File: config.mk
export PLATFORM = asap7
export DESIGN_NAME = seq_pattern_gen
export DESIGN_NICKNAME = d
export VERILOG_FILES = /design/src/rtl/seq_pkg.sv /design/src/rtl/seq_piso_shreg.sv /design/src/rtl/seq_pattern_gen.sv
export SDC_FILE = /design/constraint.sdc
export NUM_CORES = 1
export LEC_CHECK = 0
export ABC_AREA = 0
export BUFFER_PORTS_ARGS = -buffer_cell BUFx2_ASAP7_75t_R
export CAP_MARGIN = 20
export CORE_ASPECT_RATIO = 1.75
export CORE_MARGIN = 0.75
export CORE_UTILIZATION = 40
export CORNER = BC
export CTS_CLUSTER_DIAMETER = 50
export DETAILED_ROUTE_END_ITERATION = 8
export MAX_ROUTING_LAYER = M5
export SLEW_MARGIN = 40
export SYNTH_ARGS = -nofsm -noshare
export SYNTH_HDL_FRONTEND = slang
export SYNTH_HIERARCHICAL = 1
export SYNTH_MINIMUM_KEEP_SIZE = 0
export SYNTH_SLANG_ARGS = --single-unit
File: constraint.sdc
# times in ps, capacitances in fF
create_clock -name clk -period 560 [get_ports clk]
set_input_delay 56 -clock clk [delete_from_list [all_inputs] [get_ports clk]]
set_output_delay 56 -clock clk [all_outputs]
set_load 2 [all_outputs]
File: src/rtl/seq_pkg.sv
// Shared types and constants for the serial pattern generator
// and the sequence-detector benches that consume its stream.
// Optional feature macro: SEQ_GAP_EN (adds the inter-repetition GAP state).
package seq_pkg;

    localparam int SEQ_PAT_W = 4;
    localparam int SEQ_CNT_W = 8;

    // Default pattern, also used by the detector benches.
    localparam logic [3:0] SEQ_DEF_PAT = 4'b1010;

`ifdef SEQ_GAP_EN
    typedef enum logic [1:0] {
        IDLE  = 2'd0,
        SHIFT = 2'd1,
        GAP   = 2'd2,
        FIN   = 2'd3
    } seq_state_e;
`else
    typedef enum logic [1:0] {
        IDLE  = 2'd0,
        SHIFT = 2'd1,
        FIN   = 2'd3
    } seq_state_e;
`endif

endpackage

File: src/rtl/seq_piso_shreg.sv
// Parallel-load, MSB-first shift register holding the pattern and a
// bit index. Ports: clk_i, reset_i (sync, active-high), load_i (latch
// data_i, index to MSB), adv_i (step index, wraps at 0), data_i,
// nxt_bit_o (bit selected after the next step), last_o (index is 0).
module seq_piso_shreg
    import seq_pkg::*;
#(
    parameter int PAT_W = SEQ_PAT_W
) (
    input  logic             clk_i,
    input  logic             reset_i,
    input  logic             load_i,
    input  logic             adv_i,
    input  logic [PAT_W-1:0] data_i,
    output logic             nxt_bit_o,
    output logic             last_o
);

    localparam int IW = (PAT_W > 1) ? $clog2(PAT_W) : 1;
    localparam logic [IW-1:0] TOP = IW'(PAT_W - 1);

    logic [PAT_W-1:0] pat_q;
    logic [IW-1:0]    idx_q;
    logic [IW-1:0]    nxt_idx;

    assign last_o    = (idx_q == '0);
    // Wrapping here gives the back-to-back stream between repetitions.
    assign nxt_idx   = last_o ? TOP : idx_q - IW'(1);
    assign nxt_bit_o = pat_q[nxt_idx];

    always_ff @(posedge clk_i) begin
        if (reset_i) begin
            pat_q <= '0;
            idx_q <= '0;
        end else if (load_i) begin
            pat_q <= data_i;
            idx_q <= TOP;
        end else if (adv_i) begin
            idx_q <= nxt_idx;
        end
    end

endmodule

File: src/rtl/seq_pattern_gen.sv
// Serial pattern transmitter: sends pattern_in MSB-first repeat_cnt times.
// Ports: clk, reset (sync, active-high), start, pattern_in, repeat_cnt
// in; dout, dout_valid, busy, done (one-cycle pulse) out, all registered.
// Macro SEQ_GAP_EN inserts GAP_LEN idle cycles between repetitions.
module seq_pattern_gen
    import seq_pkg::*;
#(
    parameter int PAT_W   = SEQ_PAT_W,
    parameter int CNT_W   = SEQ_CNT_W,
    parameter int GAP_LEN = 2
) (
    input  logic             clk,
    input  logic             reset,
    input  logic             start,
    input  logic [PAT_W-1:0] pattern_in,
    input  logic [CNT_W-1:0] repeat_cnt,
    output logic             dout,
    output logic             dout_valid,
    output logic             busy,
    output logic             done
);

    if (PAT_W < 2 || CNT_W < 1 || GAP_LEN < 1) begin : g_bad_cfg
        $error("seq_pattern_gen: unsupported parameter set");
    end

    seq_state_e       state_q, state_d;
    logic [CNT_W-1:0] rep_q, rep_d;
    logic             dout_q, dout_d;
    logic             valid_q, valid_d;
    logic             busy_q, busy_d;
    logic             done_q, done_d;
    logic             ld, adv, nxt_bit, last;

`ifdef SEQ_GAP_EN
    localparam int GW = (GAP_LEN > 1) ? $clog2(GAP_LEN) : 1;
    logic [GW-1:0] gap_q, gap_d;
`endif

    seq_piso_shreg #(.PAT_W(PAT_W)) u_shreg (
        .clk_i     (clk),
        .reset_i   (reset),
        .load_i    (ld),
        .adv_i     (adv),
        .data_i    (pattern_in),
        .nxt_bit_o (nxt_bit),
        .last_o    (last)
    );

    always_comb begin
        state_d = state_q;
        rep_d   = rep_q;
        dout_d  = 1'b0;
        valid_d = 1'b0;
        busy_d  = busy_q;
        done_d  = 1'b0;
        ld      = 1'b0;
        adv     = 1'b0;
`ifdef SEQ_GAP_EN
        gap_d   = gap_q;
`endif
        unique case (state_q)
            IDLE: begin
                busy_d = 1'b0;
                if (start) begin
                    busy_d = 1'b1;
                    if (repeat_cnt != '0) begin
                        ld      = 1'b1;
                        rep_d   = repeat_cnt;
                        dout_d  = pattern_in[PAT_W-1];
                        valid_d = 1'b1;
                        state_d = SHIFT;
                    end else begin
                        state_d = FIN;
                    end
                end
            end
            SHIFT: begin
                if (!last) begin
                    adv     = 1'b1;
                    dout_d  = nxt_bit;
                    valid_d = 1'b1;
                end else begin
                    rep_d = rep_q - CNT_W'(1);
                    if (rep_q == CNT_W'(1)) begin
                        state_d = FIN;
                        busy_d  = 1'b0;
                        done_d  = 1'b1;
                    end else begin
`ifdef SEQ_GAP_EN
                        // Index stays at 0 so leaving GAP wraps to MSB.
                        state_d = GAP;
                        gap_d   = GW'(GAP_LEN - 1);
`else
                        adv     = 1'b1;
                        dout_d  = nxt_bit;
                        valid_d = 1'b1;
`endif
                    end
                end
            end
`ifdef SEQ_GAP_EN
            GAP: begin
                if (gap_q == '0) begin
                    state_d = SHIFT;
                    adv     = 1'b1;
                    dout_d  = nxt_bit;
                    valid_d = 1'b1;
                end else begin
                    gap_d = gap_q - GW'(1);
                end
            end
`endif
            FIN: begin
                // Empty runs reach FIN with busy still high; the
                // done pulse is emitted here before returning to IDLE.
                busy_d = 1'b0;
                if (done_q) begin
                    state_d = IDLE;
                end else begin
                    done_d = 1'b1;
                end
            end
            default: state_d = IDLE;
        endcase
    end

    always_ff @(posedge clk) begin
        if (reset) begin
            state_q <= IDLE;
            rep_q   <= '0;
            dout_q  <= 1'b0;
            valid_q <= 1'b0;
            busy_q  <= 1'b0;
            done_q  <= 1'b0;
`ifdef SEQ_GAP_EN
            gap_q   <= '0;
`endif
        end else begin
            state_q <= state_d;
            rep_q   <= rep_d;
            dout_q  <= dout_d;
            valid_q <= valid_d;
            busy_q  <= busy_d;
            done_q  <= done_d;
`ifdef SEQ_GAP_EN
            gap_q   <= gap_d;
`endif
        end
    end

    assign dout       = dout_q;
    assign dout_valid = valid_q;
    assign busy       = busy_q;
    assign done       = done_q;

endmodule

==> results.md, run 1 <==
- Avg Inst Size Synth: 0.129 um2
- IO Port Bufs: 18
- Maximum VDD drop: 2.36 mV
- First-pass GRT wire length: 582 um
- Final Cycle Share: between 30% and 40%
- Flops & latches, synth: 20
- Total I/O pin count: 19
- CP max FO: 19
- Vias: 1301
- Critical-path cell list: AND3x1 > OA21x2 > INVx2 > NAND2x1 > OA211x2
- Required time of the critical path: 590 ps
- Grt ovf: 0
- Leak: between 10 and 15 nW
- Clock skew after layout: about 3.2 ps
- Die Wd: ~6.5 um
- Initial DRT Pass Iterations: 2
- CTS H-tree depth: 1
- Setup TNS: 0 ps
- Height of the die: 10.2 um
- CTS tree: done
- Post-layout min period: 211 ps
- CP max stage delay: about 82 ps
- TritonCTS Sinks: 20
- Remaining antenna violation count: 0
- Actual slew at the worst max-slew pin: around 100 ps
- Fmax: approximately 4700 MHz
- Post-Syn Nets: 150
- Root Driver: BUFx2
- Post-synthesis sequential area ratio: about a third
- Largest net degree at the start of global routing: 20
- Final WL: 359 um
- Fin nets: between 150 and 200
- Crit Path Class: register to register
- Crit end category: register
- P&R area growth vs syn: 16.1%
- # Post-CTS Setup Buffers: 0
- Clock transition at path regs: ~28 ps
- RSZ-0062 raised after global routing: false
- CTS resizes: 0
- Row count: 32
- Critical path arrival: approximately 240 ps
- CORE AREA: about 43 um2
- Buf/Inv on CP: 1
- Critical path's slowest cell: DFFHQNx1
- Iteration-0 DRC Markers: 30
- Vias in the first global route: between 1000 and 1500
- DRC: 0
- Gr usage total: a little under a tenth
- Final Cell Area: 20.2 um2
- Setup violators final: 0
- Ys Warns: 33
- Post-Synthesis Cells: around 140
- Top delay family on crit path: flip-flops
- Number of inserted diodes: 0
- DP Area: a little under 20 um2
- FFs w/ async S/R, synth: 0%
- Final Slew Violations: 0
- Max-Cap Viols: 0
- Synth Flop Type: DFFHQNx1
- CTS buffer count: 3
- Slew margin rel.: 68.9%
- Final Hold Fails: 0
- Die ar.: around 66 um2
- Status: finished clean
- Count of cell types in the netlist: 33
- Placer congestion estimate: roughly 0.56
- Fillcell total: 227
- Setup crit start kind: register
- PD cells: 7560 mW/mm2
- Max Root-Sink Buffers: 2
- Post-DP HPWL: around 290 um
- WL per Instance: between 1.5 and 2 um
- Hold Buf Count CTS: 0
- Hold crit path type: input port to register
- Worst-Skew Late Latency: 35 ps
- Starting density of the core: roughly two fifths
- Vias per inst: a little over 6
- Synth Cell Area: between 15 and 20 um2
- Share of cells above drive strength 1: between 30% and 40%
sequential cells by signal, summed over array words and instances (netlist names):
name and cells:
rep_q 8, u_shreg/pat_q 4, state_q 2, u_shreg/idx_q 2
busy 1, done 1, dout 1, dout_valid 1
synthesized netlist by cell type (3+ instances only):
master / instances / area (um2)
INVx1: 16 / 0.700
NOR2x1: 6 / 0.525
DFFHQNx1: 20 / 5.83
AND2x2: 5 / 0.437
OR4x1: 4 / 0.408
BUFx2: 3 / 0.219
OA21x2: 8 / 0.816
AO32x1: 7 / 0.816
AND3x1: 6 / 0.525
AND5x1: 3 / 0.350
AO21x1: 10 / 0.875
OA211x2: 10 / 1.17
NAND2x1: 7 / 0.612
AND4x1: 4 / 0.408
AOI21x1: 3 / 0.350
worst reg2reg max path, stage delays in order (launching register included):
cell and delay, ps:
DFFHQNx1 82, AND3x1 36, OA21x2 32, INVx2 22, NAND2x1 14, OA211x2 20
final timing paths:
path / end / startpoint / slack, ps / cells after the start
setup / recovery: u_shreg/pat_q[0]$_SDFFE_PP0P_ / state_q[1]$_SDFFE_PP0P_ / 349 / 5
hold / removal: rep_q[3]$_SDFFE_PP0P_ / reset / 37 / 2
setup reg to reg: u_shreg/pat_q[0]$_SDFFE_PP0P_ / state_q[1]$_SDFFE_PP0P_ / 349 / 5
hold reg to reg: rep_q[7]$_SDFFE_PP0P_ / rep_q[7]$_SDFFE_PP0P_ / 55 / 2
report_power, final:
part | leakage [nW] | switching [mW] | internal (mW)
Clock | 0.217 | 0.0177 | 0.0116
Sequential | 3.23 | 0.00981 | 0.0633
Combinational | 7.58 | 0.0239 | 0.0264
layer usage:
| metal | vias up | GRT usage [%] | routed length (um) |
|---|---|---|---|
| M5 | 0 | 2.95 | 13 |
| M2 | 686 | 12.6 | 115 |
| M1 | 526 | - | - |
| M4 | 14 | 1.22 | 19 |
| M7 | - | - | 0 |
| M3 | 75 | 17.3 | 210 |
| M6 | 0 | - | 0 |
logic make-up after synthesis:
| group | synth area share, % |
|---|---|
| buf+inv | 9.21 |
| compound gates | 29.4 |
| xor+xnor | 1.93 |
| flops | 33.5 |
| simple gates | 26.0 |
layout make-up:
type / count / area [um2] / share of cell area [%]
well taps: 64 / 1.87 / 9.24
clock buffers: 4 / 0.335 / 1.66
repair buffers: 18 / 1.31 / 6.49
multi-input cells: 89 / 9.97 / 49.4
inverters: 19 / 0.889 / 4.40
flip-flops and latches: 20 / 5.83 / 28.9
cells in the final DEF (no fill, tap or decap):
master | Yosys | routed
OR5x1 | 1 | 1
AND4x1 | 4 | 4
OA21x2 | 8 | 8
BUFx4f | 1 | 1
XNOR2x2 | 1 | 1
NAND2x1 | 7 | 7
INVx1 | 16 | 16
AO32x1 | 7 | 7
OR3x1 | 1 | 1
AO221x1 | 1 | 1
AO22x1 | 1 | 1
AND3x1 | 6 | 6
DFFHQNx1 | 20 | 20
OA211x2 | 10 | 10
AND5x2 | 2 | 2
INVx3 | 1 | 1
AOI211x1 | 2 | 2
AO21x2 | 1 | 1
NOR2x2 | 1 | 1
XNOR2x1 | 1 | 1
NOR3x1 | 2 | 2
NOR2x1 | 6 | 6
AO21x1 | 10 | 10
OA31x2 | 1 | 1
OR4x1 | 4 | 4
AOI22x1 | 1 | 1
AND2x2 | 5 | 5
AOI21x1 | 3 | 3
INVx2 | 2 | 2
BUFx2 | 3 | 21
AND5x1 | 3 | 3
metrics by stage:
stage,power (mW),setup WS (ps),utilization (%),hold slack (ps),std cells
after floorplan,0.119,376,-,48.7,135
after global placement,0.125,353,46.3,52.4,210
after detailed placement,0.125,349,46.3,51.9,210
after CTS,0.153,351,47.1,36.5,214
after global routing,0.158,343,47.1,36.7,214
final,0.153,349,47.1,36.5,214
No activity file was read; power rests on OpenSTA's default activity.
==> run 2: changes to the inputs <==
- clock period: 560 -> 215 ps (I/O delays scaled with it)
==> results.md, run 2 (synthesis gave the netlist of run 1 again) <==
- Worst-Skew Late Latency: 34 ps (about the same)
- WL per Instance: 1.71 um (+2.2%)
- Clock transition at path regs: 25 ps (-3 ps)
- Design Power: 0.388 mW (+150%)
- Final worst slack: 26.3 ps (-323 ps)
- Gr usage total: 9.41% (+0.14 points)
- Final Slew Violations: 0 (unchanged)
- Hold crit path type: input port to register
- First-pass GRT wire length: 597 um (+2.6%)
- Status: finished clean
- Clock skew after layout: 2.89 ps (-0.273 ps)
- CTS tree: done
- RSZ-0062 raised after global routing: false
- Hold Buf Count CTS: 0 (unchanged)
- Fillcell total: 252 (+11%)
- CTS resizes: 0 (unchanged)
- M3 GRT Util: 18.4% (+1.1 points)
- Share of cells above drive strength 1: 37.3% (+1.3 points)
- PD cells: 18900 mW/mm2 (+150%)
- Maximum VDD drop: 6.30 mV (+170%)
- Vias per inst: 6.14 (+0.97%)
- CP max FO: 6 (-13)
- DP Area: 20.3 um2 (+2.1%)
- Top delay family on crit path: simple AND/OR/NAND/NOR gates
- Final Cell Area: 20.5 um2 (+1.4%)
- Post-DP HPWL: 303 um (+5.3%)
- Actual slew at the worst max-slew pin: 56.8 ps (-42.8 ps)
- Worst Hold Depth: 2 (unchanged)
- Iteration-0 DRC Markers: 17 (-43%)
- Post-layout min period: 189 ps (-21.9 ps)
- Buf/Inv on CP: 0 (-1)
- Crit Path Class: register to register
- Remaining antenna violation count: 0 (unchanged)
- Final Cycle Share: 87.8% (+50 points)
- TritonCTS Sinks: 20 (unchanged)
- Initial DRT Pass Iterations: 3 (+1)
- Required time of the critical path: 242 ps (-348 ps)
- Fmax: 5300 MHz (+12%)
- Max Root-Sink Buffers: 2 (unchanged)
- Die Wd: 6.49 um (unchanged)
- Critical path arrival: 216 ps (-25 ps)
- IO Port Bufs: 18 (unchanged)
- Final WL: 372 um (+3.6%)
- Total I/O pin count: 19 (unchanged)
- Root Driver: BUFx2
- DRC: 0 (unchanged)
- Slew margin rel.: 82.2% (+13 points)
- Die ar.: 66.3 um2 (unchanged)
- Setup crit start kind: register
- Most frequent cells in the layout: BUFx2 (21), DFFHQNx1 (20), INVx1 (16), AO21x1 (10), OA211x2 (10)
- CP max stage delay: 55 ps (-27 ps)
- Largest net degree at the start of global routing: 15 (-25%)
- Critical-path cell list: AND5x2 > AND5x2 > NOR2x2 > AND2x2 > XNOR2x1 > OA21x2
- M2 Usage GRT: 12.7% (+0.11 points)
- Fin nets: 170 (+2.4%)
- Critical path's slowest cell: DFFHQNx1
- Final Hold Fails: 0 (unchanged)
- Most common cell after layout, fill and taps aside: BUFx2
- Setup violators final: 0 (unchanged)
- Grt ovf: 0 (unchanged)
- DP Worst Slack: 25.6 ps (-323 ps)
- Height of the die: 10.2 um (unchanged)
- # Post-CTS Setup Buffers: 0 (unchanged)
- CP Depth: 6 (+1)
- CTS buffer count: 3 (unchanged)
- Largest registers: rep_q x8, u_shreg/pat_q x4
- Max FFs per register: 8 (unchanged)
- CP dominant cell by count: AND5x2
- Gr busiest metal: M3
- Vias: 1332 (+2.4%)
- CTS H-tree depth: 1 (unchanged)
- Top reg by flops: rep_q
- CORE AREA: 42.9 um2 (unchanged)
- Vias in the first global route: 1346 (+2.7%)
- Setup TNS: 0 ps (unchanged)
- Number of inserted diodes: 0 (unchanged)
- Grt M4 use: 1.03% (-0.19 points)
- Max-Cap Viols: 0 (unchanged)
- Placer congestion estimate: 0.558 (-0.27%)
- Reg2Reg Depth: 6 (+1)
- Row count: 32 (unchanged)
- P&R area growth vs syn: 17.8%
- Leak: 11.4 nW (+3.6%)
- Starting density of the core: 40.6% (unchanged)
- Crit end category: register
[run 2: report_power, final]
part / internal [mW] / switching, mW
Clock: 0.0192 / 0.0421
Sequential: 0.165 / 0.0215
Combinational: 0.0728 / 0.0677
[run 2: final timing paths]
| kind | slack (ps) | endpoint | from |
|---|---|---|---|
| hold / removal | 4 | rep_q[3]$_SDFFE_PP0P_ | reset |
| setup / recovery | 26 | u_shreg/idx_q[1]$_SDFFE_PP0P_ | rep_q[3]$_SDFFE_PP0P_ |
| setup reg to reg | 26 | u_shreg/idx_q[1]$_SDFFE_PP0P_ | rep_q[3]$_SDFFE_PP0P_ |
| hold reg to reg | 53 | rep_q[3]$_SDFFE_PP0P_ | rep_q[3]$_SDFFE_PP0P_ |
[run 2: stage by stage]
step	util (%)	hold WS [ps]	std cells
finish	47.8	4.37	217
global route	47.8	4.98	217
CTS	47.8	4.57	217
detailed placement	47.2	43.1	214
global placement	47.2	43.1	214
floorplan	-	32.2	135
[run 2: area by class of cell]
cell class | count | area [um2] | area share, %
clock buffers | 3 | 0.219 | 1.07
flip-flops and latches | 20 | 5.83 | 28.4
inverters | 19 | 0.889 | 4.34
well taps | 64 | 1.87 | 9.10
repair buffers | 22 | 1.72 | 8.39
multi-input cells | 89 | 9.97 | 48.6
[run 2: routing by layer]
layer | up-vias | wire, um
M1 | 532 | -
M2 | 709 | 112
M3 | 80 | 226
M4 | 11 | 25
M5 | 0 | 7
M6 | 0 | 0
M7 | - | 0
[run 2: worst register-to-register path: stages, from the launching register on]
cell      delay (ps)
DFFHQNx1          55
AND5x2            35
AND5x2            35
NOR2x2            13
AND2x2            19
XNOR2x1            9
OA21x2            16
==> run 3: changes to the inputs <==
- SETUP_SLACK_MARGIN: default -> 30.0
- SKIP_LAST_GASP: default -> 1
==> results.md, run 3 (synthesis gave the netlist of run 1 again) <==
- Grt ovf: 0 (unchanged)
- First-pass GRT wire length: 601 um (+0.67%)
- Starting density of the core: 40.6% (unchanged)
- Final worst slack: 35.2 ps (+8.96 ps)
- CTS H-tree depth: 1 (unchanged)
- Die Wd: 6.49 um (unchanged)
- Final Slew Violations: 0 (unchanged)
- Vias: 1388 (+4.2%)
- WL per Instance: 1.72 um (+0.38%)
- CP max FO: 5 (-1)
- Share of cells above drive strength 1: 41.8% (+4.5 points)
- Status: finished clean
- Most frequent cells in the layout: BUFx2 (21), INVx1 (16), DFFHQNx1 (16), AO21x1 (10), OA211x2 (10)
- Max-Cap Viols: 0 (unchanged)
- Row count: 32 (unchanged)
- Clock skew after layout: 2.71 ps (-0.177 ps)
- Vias per inst: 6.25 (+1.9%)
- Setup TNS: 0 ps (unchanged)
- Gr usage total: 9.49% (+0.073 points)
- Setup crit start kind: register
- Worst hold path endpoint: u_shreg/pat_q[1]$_SDFFE_PP0P_
- Largest net degree at the start of global routing: 15 (unchanged)
- Leak: 12.2 nW (+6.5%)
- Fin nets: 175 (+2.9%)
- CTS tree: done
- Number of inserted diodes: 0 (unchanged)
- Reg-to-Reg End: u_shreg/idx_q[1]$_SDFFE_PP0P_
- Max Root-Sink Buffers: 2 (unchanged)
- CTS buffer count: 3 (unchanged)
- Placer congestion estimate: 0.558 (unchanged)
- Crit end category: register
- Initial DRT Pass Iterations: 3 (unchanged)
- Vias in the first global route: 1359 (+0.97%)
- Critical path arrival: 207 ps (-9 ps)
- Max FFs per register: 8 (unchanged)
- Largest registers: rep_q x8, u_shreg/pat_q x4
- Hold crit path type: input port to register
- Worst-Skew Late Latency: 34 ps (about the same)
- Root Driver: BUFx2
- Buf/Inv on CP: 0 (unchanged)
- DP Worst Slack: 25.6 ps (unchanged)
- Final WL: 382 um (+2.7%)
- CP max stage delay: 50 ps (-5 ps)
- Worst Hold Depth: 2 (unchanged)
- Die ar.: 66.3 um2 (unchanged)
- Post-DP HPWL: 303 um (unchanged)
- Most common cell after layout, fill and taps aside: BUFx2
- Final Hold Fails: 0 (unchanged)
- Top reg by flops: rep_q
- Design Power: 0.398 mW (+2.5%)
- Required time of the critical path: 242 ps (about the same)
- Fmax: 5560 MHz (+5.0%)
- Critical-path cell list: AND5x2 > AND5x2 > NOR2x2 > AND2x2 > XNOR2x1 > OA21x2
- Iteration-0 DRC Markers: 30 (+13)
- CP dominant cell by count: AND5x2
- Maximum VDD drop: 6.84 mV (+8.6%)
- PD cells: 19000 mW/mm2 (+0.13%)
- Post-layout min period: 180 ps (-8.96 ps)
- Crit Path Class: register to register
- P&R area growth vs syn: 20.6%
- Top delay family on crit path: simple AND/OR/NAND/NOR gates
- Height of the die: 10.2 um (unchanged)
- Clock transition at path regs: 25 ps (about the same)
- Fillcell total: 251 (-0.40%)
- IO Port Bufs: 18 (unchanged)
- Setup violators final: 0 (unchanged)
- Reg2Reg Depth: 6 (unchanged)
- Slew margin rel.: 83.4% (+1.2 points)
- Worst flop-to-flop path startpoint: rep_q[3]$_SDFFE_PP0P_
- CORE AREA: 42.9 um2 (unchanged)
- Total I/O pin count: 19 (unchanged)
- Remaining antenna violation count: 0 (unchanged)
- Hold WS: 5.37 ps (+1.00 ps)
- TritonCTS Sinks: 20 (unchanged)
- Final Cycle Share: 83.6% (-4.2 points)
- Setup slack, reg-to-reg: 35 ps (+9 ps)
- Worst Min Path Start: pattern_in[1]
- DRC: 0 (unchanged)
- Actual slew at the worst max-slew pin: 53.0 ps (-3.81 ps)
- RSZ-0062 raised after global routing: false
- Critical path's slowest cell: DFFHQNx2
-- run 3: cell count changes in the layout (fill, tap and decap cells not counted) --
cell	change
BUFx3	+5
DFFHQNx1	-4
DFFHQNx2	+4
-- run 3: timing repair --
item                                    in CTS  in global routing
endpoints found under the setup margin       1                  5
hold buffers                                 0                  0
gates resized for setup                      2                  2
setup buffers                                1                  4
-- run 3: worst max path at each step --
stage / end / slack [ps] / cells after the start / from
6_report: u_shreg/idx_q[1]$_SDFFE_PP0P_ / 35 / 6 / rep_q[3]$_SDFFE_PP0P_
5_1_grt: u_shreg/idx_q[1]$_SDFFE_PP0P_ / 31 / 6 / rep_q[3]$_SDFFE_PP0P_
4_1_cts: u_shreg/idx_q[1]$_SDFFE_PP0P_ / 31 / 6 / rep_q[3]$_SDFFE_PP0P_
3_5_place_dp: u_shreg/idx_q[1]$_SDFFE_PP0P_ / 26 / 6 / rep_q[2]$_SDFFE_PP0P_
3_3_place_gp: u_shreg/idx_q[1]$_SDFFE_PP0P_ / 28 / 6 / rep_q[3]$_SDFFE_PP0P_
2_1_floorplan: u_shreg/idx_q[1]$_SDFFE_PP0P_ / 31 / 6 / rep_q[3]$_SDFFE_PP0P_
-- run 3: area by class of cell --
cell class	count	area, um2	share of cell area (%)
multi-input cells	89	9.97	47.5
flip-flops and latches	20	5.89	28.1
repair buffers	27	2.16	10.3
well taps	64	1.87	8.89
inverters	19	0.889	4.24
clock buffers	3	0.219	1.04
-- run 3: power by group --
part	internal [mW]	switching, mW
logic	0.0786	0.0718
clock network	0.0192	0.0427
registers	0.166	0.0198
-- run 3: metal layers --
| layer | vias to the layer above | routed length [um] | global-route usage [%] | part of all wire [%] |
|---|---|---|---|---|
| M1 | 542 | - | - | - |
| M5 | 0 | 7 | 2.16 | 1.8 |
| M3 | 79 | 232 | 18.5 | 61 |
| M7 | - | 0 | - | 0 |
| M4 | 9 | 20 | 1.03 | 5.2 |
| M2 | 758 | 120 | 12.8 | 31 |
| M6 | 0 | 0 | - | 0 |
-- run 3: metrics by stage --
step	area, um2	utilization (%)	cells
5_1_grt	21.0	48.9	222
3_3_place_gp	20.3	47.2	214
6_report	21.0	48.9	222
2_1_floorplan	17.4	-	135
4_1_cts	20.6	48.0	218
3_5_place_dp	20.3	47.2	214
